==> src/rtl/timer_ctrl.sv <==
// timer_ctrl: configuration registers, prescaler and run/hold/idle sequencer
// for a BIT-wide count with one-shot or periodic terminal-count events.
module timer_ctrl #(
    parameter int BIT     = 8,
    parameter int PRE_BIT = 4
) (
    input  logic               CLK,
    input  logic               RST,
    input  logic               CFG_WE,
    input  logic [BIT-1:0]     CFG_PERIOD,
    input  logic [PRE_BIT-1:0] CFG_PRESCALE,
    input  logic               CFG_MODE,
    input  logic               START,
    input  logic               STOP,
    input  logic               HOLD,
    output logic [BIT-1:0]     cnt,
    output logic               TICK,
    output logic               DONE,
    output logic               BUSY,
    output logic [1:0]         STATE
);

    typedef enum logic [1:0] {
        ST_IDLE = 2'b00,
        ST_RUN  = 2'b01,
        ST_HOLD = 2'b10
    } state_t;

    state_t             state;
    logic [BIT-1:0]     period_r;
    logic [PRE_BIT-1:0] prescale_r;
    logic               mode_r;
    logic [PRE_BIT-1:0] presc;

    assign STATE = state;

    // Sequencer: config load, start/stop/hold priority, prescaler and count.
    always_ff @(posedge CLK) begin
        if (RST) begin
            state      <= ST_IDLE;
            period_r   <= '0;
            prescale_r <= '0;
            mode_r     <= 1'b0;
            presc      <= '0;
            cnt        <= '0;
            TICK       <= 1'b0;
            DONE       <= 1'b0;
            BUSY       <= 1'b0;
        end else begin
            TICK <= 1'b0;
            DONE <= 1'b0;
            unique case (state)
                ST_IDLE: begin
                    if (CFG_WE) begin
                        period_r   <= CFG_PERIOD;
                        prescale_r <= CFG_PRESCALE;
                        mode_r     <= CFG_MODE;
                    end
                    if (START) begin
                        state <= ST_RUN;
                        cnt   <= '0;
                        presc <= '0;
                        BUSY  <= 1'b1;
                    end
                end
                // Leaving HOLD advances the prescaler on that same edge so the
                // pause costs exactly as many cycles as HOLD was high.
                ST_RUN, ST_HOLD: begin
                    if (STOP) begin
                        state <= ST_IDLE;
                        BUSY  <= 1'b0;
                    end else if (START) begin
                        state <= ST_RUN;
                        cnt   <= '0;
                        presc <= '0;
                    end else if (HOLD) begin
                        state <= ST_HOLD;
                    end else begin
                        state <= ST_RUN;
                        if (presc == prescale_r) begin
                            presc <= '0;
                            TICK  <= 1'b1;
                            if (cnt == period_r) begin
                                DONE <= 1'b1;
                                if (mode_r) begin
                                    cnt <= '0;
                                end else begin
                                    state <= ST_IDLE;
                                    BUSY  <= 1'b0;
                                end
                            end else begin
                                cnt <= cnt + 1'b1;
                            end
                        end else begin
                            presc <= presc + 1'b1;
                        end
                    end
                end
                default: begin
                    state <= ST_IDLE;
                    BUSY  <= 1'b0;
                end
            endcase
        end
    end

endmodule

==> config.mk <==
export PLATFORM = ihp-sg13g2
export DESIGN_NAME = timer_ctrl
export DESIGN_NICKNAME = d
export VERILOG_FILES = /design/src/rtl/timer_ctrl.sv
export SDC_FILE = /design/constraint.sdc
export NUM_CORES = 1
export LEC_CHECK = 0
export ABC_AREA = 0
export CAP_MARGIN = 0
export CORE_UTILIZATION = 50
export CTS_CLUSTER_SIZE = 6
export DETAILED_ROUTE_END_ITERATION = 6
export DONT_BUFFER_PORTS = 1
export PLACE_DENSITY = 0.71
export SYNTH_ARGS = -nofsm -noshare
export SYNTH_HDL_FRONTEND = slang
export SYNTH_SLANG_ARGS = --single-unit
==> constraint.sdc <==
create_clock -name CLK -period 2.2 [get_ports CLK]
set_input_delay 0.33 -clock CLK [delete_from_list [all_inputs] [get_ports CLK]]
set_output_delay 0.33 -clock CLK [all_outputs]
set_load 0.005 [all_outputs]
==> metrics.md, run 1 <==
| Metric | Value |
|---|---|
| Hold buffer count at CTS | 0 |
| Worst Hold Class | primary input to register |
| TritonCTS clock tree | built |
| Core Util, Final | 58.3% |
| Setup violators final | 0 |
| #FFs+latches synth | 30 |
| Routed wl Metal3 | 1980 um |
| CP Launch Type | register |
| Clk sinks | 30 |
| Pre-Repair DR Iteration Count | 4 |
| RSZ-0062 raised after global routing | false |
| Core Area | 5310 um^2 |
| WS Path Type | register to register |
| Fin crit share | 66.6% |
| DR WL Metal4 | 124 um |
| Area of the multi-input gates | 1220 um^2 |
| Fmax achieved | 683 MHz |
| PD cells | 361 nW/um^2 |
| Syn avg cell area | 16.7 um^2 |
| Crit end category | register |
| Overall routing resource usage | 5.88% |
| Post-synthesis cell area | 2770 um^2 |
| Synth cell types | 25 |
| Commonest non-fill, non-tap cell in the layout | nand2_1 |
| Max-slew headroom | 86.9% |
| Area contributors post-synth | dfrbpq_1 53%, nand2_1 8.6%, xor2_1 8.4% |
| Total number of vias | 1,161 |
| Tmin final | 1.46 ns |
| PortBufs | 0 |
| Max cap viols | 0 |
| Final WL | 4600 um |
| Fill cells | 290 |
| CTS Buf Count | 9 |
| DR vias/cell | 5.72 |
| DRT Metal2 WL | 2500 um |
| Worst Max-Slew Pin Slew | 0.327 ns |
| DRC errors left | 0 |
| Critical R2R Launch | presc[1]$_SDFFE_PP0P_ |
| Clock Tree Root | buf_4 |
| Vias in the first global route | 1,135 |
| Post-synth top area share | 53.0% |
| Setup bufs post-CTS | 0 |
| Clk buf depth | 2 |
| Setup ws final | 0.735 ns |
| Antenna violations before repair | 0 |
| Antenna viol nets, final | 0 |
| IO Pins | 32 |
| DR WL/cell | 22.7 um |
| Share of cells above drive strength 1 | 5.91% |
| Critical Path Start | presc[1]$_SDFFE_PP0P_ |
| CTS H-tree lvls | 3 |
| Number of diodes | 0 |
| Register Area | 1470 um^2 |
| CP Data Arrival Time | 1.56 ns |
| CP Max Fanout | 7 |
| Detailed placement HPWL | 3710 um |
| Slew Viols, Final | 0 |
| Outcome | finished, final reports clean |
| Layout Nets | 222 |
| RD Place Congestion | 0.480 |
| Clock insertion delay at the later pin of the skew report | 0.21 ns |
| Clock Pin Slew Worst Setup and Hold Paths | 0.04 ns |
| Largest net degree at the start of global routing | 21 |
| Synth Flop Type | dfrbpq_1 |
| Detailed Route Iter0 Violations | 79 |
| Initial Util | 52.3% |
| Peak supply drop | 3.80 mV |
| Well Taps | 0 |
| Leakage dissipation | 148 nW |
| FP Rows | 19 |
| Fin. Hold Viols | 0 |
| Total gr overflow | 0 |
| Die Height | 109 um |
| Register area share after synthesis | 53.0% |
| DP Worst Slack | 0.758 ns |
| Layout area overhead | 11.6% |
| Commonest cells after routing, fill and taps aside | 33 x nand2_1, 30 x dfrbpq_1, 30 x tiehi, 20 x a21oi_1, 16 x xor2_1 |
| Global-route wire length before repair | 7420 um |
| Leading area contributor after synthesis | dfrbpq_1 |
| Mapped Cells | 166 |
| WP data required | 2.29 ns |
| Ys Warns | 1 |
| Max-fanout violation count | 0 |
| Die width | 109 um |
| DIE AREA | 12,000 um^2 |
| Hold path start | RST |
| Setup Total Neg Slack | 0 ns |
| Skew final | 0.00247 ns |
| Total power | 0.00112 W |
| Post-CTS sizing | 0 |
registers in the layout, indices dropped and copies added, names as in the netlist:
register / flops
cnt: 8
period_r: 8
presc: 4
prescale_r: 4
STATE: 2
BUSY: 1
DONE: 1
TICK: 1
mode_r: 1
kinds of logic (layout without fill, tap and decap cells):
group / count (synthesis) / in the layout / share of synthesized area [%]
buf+inv: 10 / 18 / 2.68
other cells: 1 / 30 / 0.262
flops: 30 / 30 / 53.0
compound gates: 26 / 26 / 9.09
simple gates: 77 / 77 / 23.5
xor+xnor: 22 / 22 / 11.5
cell usage after synthesis, types with 2 or more instances:
| cell | instances |
|---|---|
| nand2b_1 | 3 |
| and2_1 | 3 |
| nor2_1 | 12 |
| nand3_1 | 5 |
| nor3_1 | 4 |
| nand2_1 | 33 |
| o21ai_1 | 2 |
| xor2_1 | 16 |
| a21oi_1 | 20 |
| inv_1 | 4 |
| buf_1 | 4 |
| and3_1 | 2 |
| or2_2 | 2 |
| nand4_1 | 6 |
| dfrbpq_1 | 30 |
| a21o_1 | 3 |
| nor4_1 | 4 |
| xnor2_1 | 6 |
final timing paths:
kind,cells past startpoint,slack (ns),endpoint
worst max-delay path,7,0.74,cnt[3]$_SDFFE_PP0P_
worst min-delay path,1,0.17,period_r[4]$_SDFFE_PP0P_
worst max register to register,7,0.74,cnt[3]$_SDFFE_PP0P_
worst min register to register,2,0.30,period_r[5]$_SDFFE_PP0P_
layer usage:
| layer | track usage (%) | part of all wire (%) |
|---|---|---|
| Metal2 | 15.7 | 54 |
| Metal3 | 8.76 | 43 |
| Metal4 | 0 | 2.7 |
| Metal5 | 0 | 0 |
where the power goes:
| part | switching (W) | internal [W] |
|---|---|---|
| Sequential | 0.0000109 | 0.000762 |
| Clock | 0.000123 | 0.000152 |
| Combinational | 0.0000456 | 0.0000252 |
layout make-up:
type                       count  share of cell area [%]
clock buffer                   9                    4.22
multi-input combinational    125                    39.5
sequential                    30                    47.5
inverter                       4                   0.703
tie                           30                    7.03
timing repair buffer           3                   0.703
clock inverter                 2                   0.352
metrics by stage:
step	cells	hold WS, ns	area [um^2]
after floorplan	195	0.281	2980
after global placement	192	0.292	2950
after detailed placement	192	0.296	2950
after CTS	203	0.169	3100
after global routing	203	0.153	3100
final	203	0.166	3100
critical path: stages, from the launching register on:
cell      delay, ns
dfrbpq_1       0.23
xnor2_1        0.12
nand4_1        0.19
a221oi_1       0.28
buf_1          0.20
nand4_1        0.14
xor2_1         0.12
nor2_1         0.06
No activity file was read; power rests on OpenSTA's default activity.
==> inputs of run 2 (changes only) <==
--- a/config.mk
+++ b/config.mk
@@ -11,7 +11,7 @@
 export CTS_CLUSTER_SIZE = 6
 export DETAILED_ROUTE_END_ITERATION = 6
 export DONT_BUFFER_PORTS = 1
-export PLACE_DENSITY = 0.71
+export PLACE_DENSITY = 0.73
 export SYNTH_ARGS = -nofsm -noshare
 export SYNTH_HDL_FRONTEND = slang
 export SYNTH_SLANG_ARGS = --single-unit
==> constraint.sdc (replaced) <==
create_clock -name CLK -period 1.3 [get_ports CLK]
set_input_delay 0.195 -clock CLK [delete_from_list [all_inputs] [get_ports CLK]]
set_output_delay 0.195 -clock CLK [all_outputs]
set_load 0.005 [all_outputs]
==> run 2 against run 1 <==
Clock skew grew 0.0046 ns. Die area is the same. Critical path depth is the same. Utilization grew 3.2 points. First-iteration DRC count grew 2.5%. Worst hold slack lost 0.14 ns. Count of clock-buffer cells in the layout is the same. Combinational power grew 98%. Via count grew 11%. Wire length grew 11%. Total power grew 72%. Global-route usage grew 0.59 points.
==> metrics.md, run 2 (synthesized netlist as in run 1, its figures left out) <==
| Metric | Value |
|---|---|
| Routed wl Metal3 | 2080 um (+5.5%) |
| RD Place Congestion | 0.487 (+1.5%) |
| TritonCTS clock tree | built |
| Hold path start | RST |
| Detailed Route Iter0 Violations | 81 (+2.5%) |
| Global-route wire length before repair | 8160 um (+9.9%) |
| Area after DPL | 3080 um^2 (+4.2%) |
| Clk buf depth | 2 (unchanged) |
| Fin. Hold Viols | 0 (unchanged) |
| DR WL Metal4 | 248 um (+100%) |
| Core Area | 5310 um^2 (unchanged) |
| IO Pins | 32 (unchanged) |
| Number of diodes | 0 (unchanged) |
| Well Taps | 0 (unchanged) |
| Clock Tree Root | buf_4 |
| Max-fanout violation count | 0 (unchanged) |
| Peak supply drop | 10.2 mV (+170%) |
| Number of cells in the finished layout apart from fillers | 222 (+9.4%) |
| Total gr overflow | 0 (unchanged) |
| Largest net degree at the start of global routing | 21 (unchanged) |
| Die Height | 109 um (unchanged) |
| WS Path Type | register to register |
| CP Data Arrival Time | 1.38 ns (-0.18 ns) |
| Commonest non-fill, non-tap cell in the layout | nand2_1 |
| DIE AREA | 12,000 um^2 (unchanged) |
| PD cells | 589 nW/um^2 (+63%) |
| Outcome | finished, final reports clean |
| DRT Metal2 WL | 2760 um (+10%) |
| Clock Pin Slew Worst Setup and Hold Paths | 0.04 ns (about the same) |
| Critical R2R Launch | presc[0]$_SDFFE_PP0P_ |
| FP Rows | 19 (unchanged) |
| Share of cells above drive strength 1 | 9.46% (+3.5 points) |
| Max cap viols | 0 (unchanged) |
| DR WL/cell | 22.9 um (+1.1%) |
| Vias in the first global route | 1,280 (+13%) |
| Reg2reg setup slack | 0.01 ns (-0.72 ns) |
| Setup violators final | 0 (unchanged) |
| Total number of vias | 1,292 (+11%) |
| DR vias/cell | 5.82 (+1.8%) |
| Commonest cells after routing, fill and taps aside | 32 x nand2_1, 30 x tiehi, 26 x dfrbpq_1, 20 x buf_1, 19 x a21oi_1 |
| Leakage dissipation | 142 nW (-3.6%) |
| CTS Buf Count | 9 (unchanged) |
| Layout Nets | 241 (+8.6%) |
| Antenna viol nets, final | 0 (unchanged) |
| Regs by FF count | cnt: 8 flops, period_r: 8 flops |
| Worst hold path cell count | 1 (unchanged) |
| CP Max Fanout | 8 (+1) |
| Detailed placement HPWL | 4070 um (+9.5%) |
| Slew Viols, Final | 0 (unchanged) |
| Skew final | 0.00705 ns (+0.00457 ns) |
| Pre-Repair DR Iteration Count | 4 (unchanged) |
| Fmax achieved | 776 MHz (+14%) |
| Worst Max-Slew Pin Slew | 0.229 ns (-0.0982 ns) |
| Die width | 109 um (unchanged) |
| RSZ-0062 raised after global routing | true |
| WP data required | 1.40 ns (-0.89 ns) |
| Max-slew headroom | 90.9% (+3.9 points) |
| Crit end category | register |
| Layout area overhead | 17.7% |
| CTS H-tree lvls | 3 (unchanged) |
| Clk sinks | 30 (unchanged) |
| Final Instance Area | 3260 um^2 (+5.5%) |
| Worst Hold Class | primary input to register |
| Final WL | 5090 um (+11%) |
| Hold buffer count at CTS | 0 (unchanged) |
| Post-Place Cells | 209 (+8.9%) |
| Hold-critical path endpoint | period_r[2]$_SDFFE_PP0P_ |
| DRC errors left | 0 (unchanged) |
| FF-to-FF End | cnt[3]$_SDFFE_PP0P_ |
| Initial Util | 52.3% (unchanged) |
| PortBufs | 0 (unchanged) |
| Tmin final | 1.29 ns (-0.176 ns) |
| Overall routing resource usage | 6.47% (+0.59 points) |
| Reg2reg path depth | 7 (unchanged) |
| CP Launch Type | register |
| Clock insertion delay at the later pin of the skew report | 0.22 ns (about the same) |
| Antenna violations before repair | 0 (unchanged) |
| Critical Path Start | presc[0]$_SDFFE_PP0P_ |
| Fin crit share | 99.1% (+33 points) |
[run 2: cell count changes in the layout (fill, tap and decap cells not counted), moves of 2 or more]
| cell | before | now |
|---|---|---|
| buf_2 | 0 | 2 |
| dfrbpq_1 | 30 | 26 |
| buf_1 | 3 | 20 |
| dfrbpq_2 | 0 | 4 |
[run 2: metrics by stage]
stage | worst slack (ns) | TNS, ns | utilization [%] | hold slack [ns] | power, W
6_report | 0.0116 | 0 | 61.5 | 0.0248 | 0.00192
5_1_grt | -0.0857 | -0.451 | 61.5 | 0.0144 | 0.00200
4_1_cts | 0.00990 | 0 | 60.7 | 0.0288 | 0.00192
3_5_place_dp | -0.0215 | -0.0215 | 58.0 | 0.261 | 0.00145
3_3_place_gp | 0.0662 | 0 | 58.0 | 0.256 | 0.00144
2_1_floorplan | 0.122 | 0 | - | 0.254 | 0.00142
[run 2: where the power goes]
group,internal (W),switching (W),total [W]
combinational,0.0000538,0.0000859,0.000140
sequential,0.00129,0.0000157,0.00131
clock,0.000257,0.000219,0.000476
total,0.00160,0.000320,0.00192
[run 2: how the worst max path moves through the flow]
stage / slack, ns / end
after floorplan: 0.12 / cnt[3]$_SDFFE_PP0P_
after global placement: 0.07 / cnt[0]$_SDFFE_PP0P_
after detailed placement: -0.02 / cnt[3]$_SDFFE_PP0P_
after CTS: 0.01 / cnt[3]$_SDFFE_PP0P_
after global routing: -0.09 / cnt[3]$_SDFFE_PP0P_
final: 0.01 / cnt[3]$_SDFFE_PP0P_
[run 2: repair_timing]
item	in CTS	in global routing
pin swaps	1	4
gates cloned	0	0
setup buffers	0	2
gates resized for setup	1	7
setup endpoints to repair	2	10
[run 2: metal layers]
layer | up-vias | share of wire [%] | track usage (%)
Metal5 | - | 0 | 0
Metal4 | 0 | 4.9 | 0.404
Metal3 | 58 | 41 | 9.09
Metal2 | 568 | 54 | 17.6
Metal1 | 666 | - | -
[run 2: critical path, cell delays in order (launching register included)]
cell	delay, ns
dfrbpq_1	0.20
xnor2_1	0.10
nand4_1	0.14
a221oi_1	0.20
buf_2	0.16
nand4_1	0.15
xor2_1	0.14
nor2_1	0.06
[run 2: layout make-up]
cell class              count  area, um^2
clock buffers               9         131
clock inverters             2        10.9
fillers                   270        2040
inverters                   4        21.8
multi-input cells         125        1240
flip-flops and latches     30        1480
tie cells                  30         218
repair buffers             22         163
==> inputs of run 3 (changes only) <==
--- a/config.mk
+++ b/config.mk
@@ -12,6 +12,7 @@
 export DETAILED_ROUTE_END_ITERATION = 6
 export DONT_BUFFER_PORTS = 1
 export PLACE_DENSITY = 0.73
+export SLEW_MARGIN = 40
 export SYNTH_ARGS = -nofsm -noshare
 export SYNTH_HDL_FRONTEND = slang
 export SYNTH_SLANG_ARGS = --single-unit
==> constraint.sdc (replaced) <==
create_clock -name CLK -period 1.3 [get_ports CLK]
set_input_delay 0.195 -clock CLK [delete_from_list [all_inputs] [get_ports CLK]]
set_output_delay 0.195 -clock CLK [all_outputs]
set_load 0.1 [all_outputs]
==> run 3 against run 2 <==
Cell count up 4.1%. Maximum frequency is 2.0% higher. Cell area up 3.2%. Die area unchanged. Sequential cell count unchanged. Worst setup slack gained 0.026 ns. Non-clock buffer count grew 4. Utilization increased by 2.0 points. Critical endpoint is now cnt[7]$_SDFFE_PP0P_. Largest power group unchanged.
==> metrics.md, run 3 (synthesized netlist as in run 1, its figures left out) <==
| Metric | Value |
|---|---|
| Crit end category | register |
| Core Util, Final | 63.5% (+2.0 points) |
| Largest net degree at the start of global routing | 21 (unchanged) |
| Hold WS | 0.0306 ns (+0.00577 ns) |
| Clock insertion delay at the later pin of the skew report | 0.21 ns (about the same) |
| RSZ-0062 raised after global routing | true |
| CP Buf/Inv Count | 1 (unchanged) |
| Max incr delay on CP | 0.19 ns (about the same) |
| Clk sinks | 30 (unchanged) |
| IO Pins | 32 (unchanged) |
| CP Data Arrival Time | 1.35 ns (-0.03 ns) |
| DIE AREA | 12,000 um^2 (unchanged) |
| WS Path Type | register to register |
| CTS H-tree lvls | 3 (unchanged) |
| Antenna violations before repair | 0 (unchanged) |
| Total number of vias | 1,244 (-3.7%) |
| Layout area overhead | 21.5% |
| Max-fanout violation count | 0 (unchanged) |
| Fmax achieved | 792 MHz (+2.0%) |
| Clk buf depth | 2 (unchanged) |
| Initial Util | 52.3% (unchanged) |
| WP data required | 1.39 ns (about the same) |
| DR vias/cell | 5.39 (-7.5%) |
| Worst Hold Class | primary input to register |
| Outcome | finished, final reports clean |
| PortBufs | 0 (unchanged) |
| Routed wl Metal3 | 1970 um (-5.2%) |
| Area after DPL | 3120 um^2 (+1.2%) |
| Worst hold path cell count | 1 (unchanged) |
| Total gr overflow | 0 (unchanged) |
| Overall routing resource usage | 6.08% (-0.40 points) |
| Number of diodes | 0 (unchanged) |
| DR WL/cell | 21.4 um (-6.5%) |
| Detailed placement HPWL | 3920 um (-3.7%) |
| Setup violators final | 0 (unchanged) |
| CP cell instances | xnor2_1, nand4_1, a221oi_1, buf_2, nand4_1, xor2_1, nor2_1 |
| Well Taps | 0 (unchanged) |
| Pre-Repair DR Iteration Count | 4 (unchanged) |
| Reg2reg setup slack | 0.04 ns (+0.03 ns) |
| CP Max Fanout | 8 (unchanged) |
| Hold-critical path endpoint | mode_r$_SDFFE_PP0P_ |
| PD cells | 594 nW/um^2 (+0.80%) |
| Fin. Hold Viols | 0 (unchanged) |
| FF-to-FF End | cnt[7]$_SDFFE_PP0P_ |
| Commonest cells after routing, fill and taps aside | 32 x nand2_1, 30 x tiehi, 28 x buf_1, 20 x a21oi_1, 17 x dfrbpq_2 |
| Final WL | 4950 um (-2.7%) |
| Antenna viol nets, final | 0 (unchanged) |
| Vias in the first global route | 1,172 (-8.4%) |
| Leakage dissipation | 135 nW (-5.1%) |
| TritonCTS clock tree | built |
| Max cap viols | 0 (unchanged) |
| Fill cells | 271 (+0.37%) |
| Reg2reg path depth | 7 (unchanged) |
| Slew Viols, Final | 0 (unchanged) |
| Delay-heaviest family, CP | simple AND/OR/NAND/NOR gates |
| Die Height | 109 um (unchanged) |
| Total power | 0.00200 W (+4.1%) |
| Number of cells in the finished layout apart from fillers | 231 (+4.1%) |
| FP Rows | 19 (unchanged) |
| Most frequent CP cell | nand4_1 |
| Post-Place Cells | 211 (+0.96%) |
| DRC errors left | 0 (unchanged) |
| CP Launch Type | register |
| DR WL Metal4 | 171 um (-31%) |
| DRT Metal2 WL | 2810 um (+1.8%) |
| Crit-path slowest cell | dfrbpq_2 |
| Regs by FF count | cnt: 8 flops, period_r: 8 flops |
| Share of cells above drive strength 1 | 16.5% (+7.0 points) |
| Die width | 109 um (unchanged) |
| Detailed Route Iter0 Violations | 46 (-43%) |
| RD Place Congestion | 0.472 (-3.0%) |
| Fin crit share | 97.1% (-2.0 points) |
| Peak supply drop | 5.63 mV (-45%) |
| Max-slew headroom | 80.4% (-10 points) |
| Worst Max-Slew Pin Slew | 0.492 ns (+0.263 ns) |
| Clock Pin Slew Worst Setup and Hold Paths | 0.04 ns (about the same) |
| Layout Nets | 245 (+1.7%) |
| Clock Tree Root | buf_4 |
| Commonest non-fill, non-tap cell in the layout | nand2_1 |
| Global-route wire length before repair | 7770 um (-4.8%) |
| Core Area | 5310 um^2 (unchanged) |
| Tmin final | 1.26 ns (-0.0255 ns) |
| Critical R2R Launch | presc[3]$_SDFFE_PP0P_ |
| CTS Buf Count | 9 (unchanged) |
| Final Instance Area | 3370 um^2 (+3.2%) |
| Skew final | 0.00599 ns (-0.00106 ns) |
| Hold path start | RST |
==> run 3: cell type report <==
| class | count | area, um^2 | area share [%] |
|---|---|---|---|
| sequential | 30 | 1500 | 44.5 |
| clock inverter | 2 | 10.9 | 0.323 |
| clock buffer | 14 | 167 | 4.95 |
| timing repair buffer | 26 | 194 | 5.76 |
| inverter | 4 | 21.8 | 0.646 |
| tie | 30 | 218 | 6.46 |
| multi-input combinational | 125 | 1260 | 37.3 |
==> run 3: how the worst max path moves through the flow <==
stage,start,to,slack [ns],depth (start not counted)
6_report,presc[3]$_SDFFE_PP0P_,cnt[7]$_SDFFE_PP0P_,0.04,7
3_5_place_dp,presc[3]$_SDFFE_PP0P_,cnt[2]$_SDFFE_PP0P_,0.02,8
5_1_grt,presc[2]$_SDFFE_PP0P_,cnt[7]$_SDFFE_PP0P_,-0.07,7
4_1_cts,presc[3]$_SDFFE_PP0P_,cnt[7]$_SDFFE_PP0P_,0.003,7
3_3_place_gp,presc[3]$_SDFFE_PP0P_,cnt[7]$_SDFFE_PP0P_,0.07,7
2_1_floorplan,STATE[1]$_SDFFE_PP0P_,cnt[3]$_SDFFE_PP0P_,0.002,7
==> run 3: repair_timing <==
item,CTS,global route
setup endpoints to repair,0,9
setup buffers,0,4
hold buffers,0,0
hold endpoints to repair,0,0
resized for setup,0,14
==> run 3: where the power goes <==
group / internal (W) / switching, W / total, W
logic: 0.0000573 / 0.000109 / 0.000166
registers: 0.00129 / 0.0000167 / 0.00131
clock network: 0.000300 / 0.000223 / 0.000523
==> run 3: worst reg2reg max path: stages, from the launching register on <==
cell and delay (ns):
dfrbpq_2 0.19, xnor2_1 0.10, nand4_1 0.16, a221oi_1 0.16
buf_2 0.15, nand4_1 0.16, xor2_1 0.15, nor2_1 0.08
==> run 3: metrics by stage <==
step | TNS, ns | setup slack (ns)
after floorplan | 0 | 0.00180
after global routing | -0.216 | -0.0694
after detailed placement | 0 | 0.0178
after global placement | 0 | 0.0708
after CTS | 0 | 0.00258
final | 0 | 0.0371
==> run 3: per-layer routing <==
metal / up-vias / share of wire [%] / global-route usage, %
Metal2: 535 / 57 / 17.3
Metal4: 0 / 3.5 / 0
Metal3: 35 / 40 / 8.26
Metal5: - / 0 / 0
Metal1: 674 / - / -
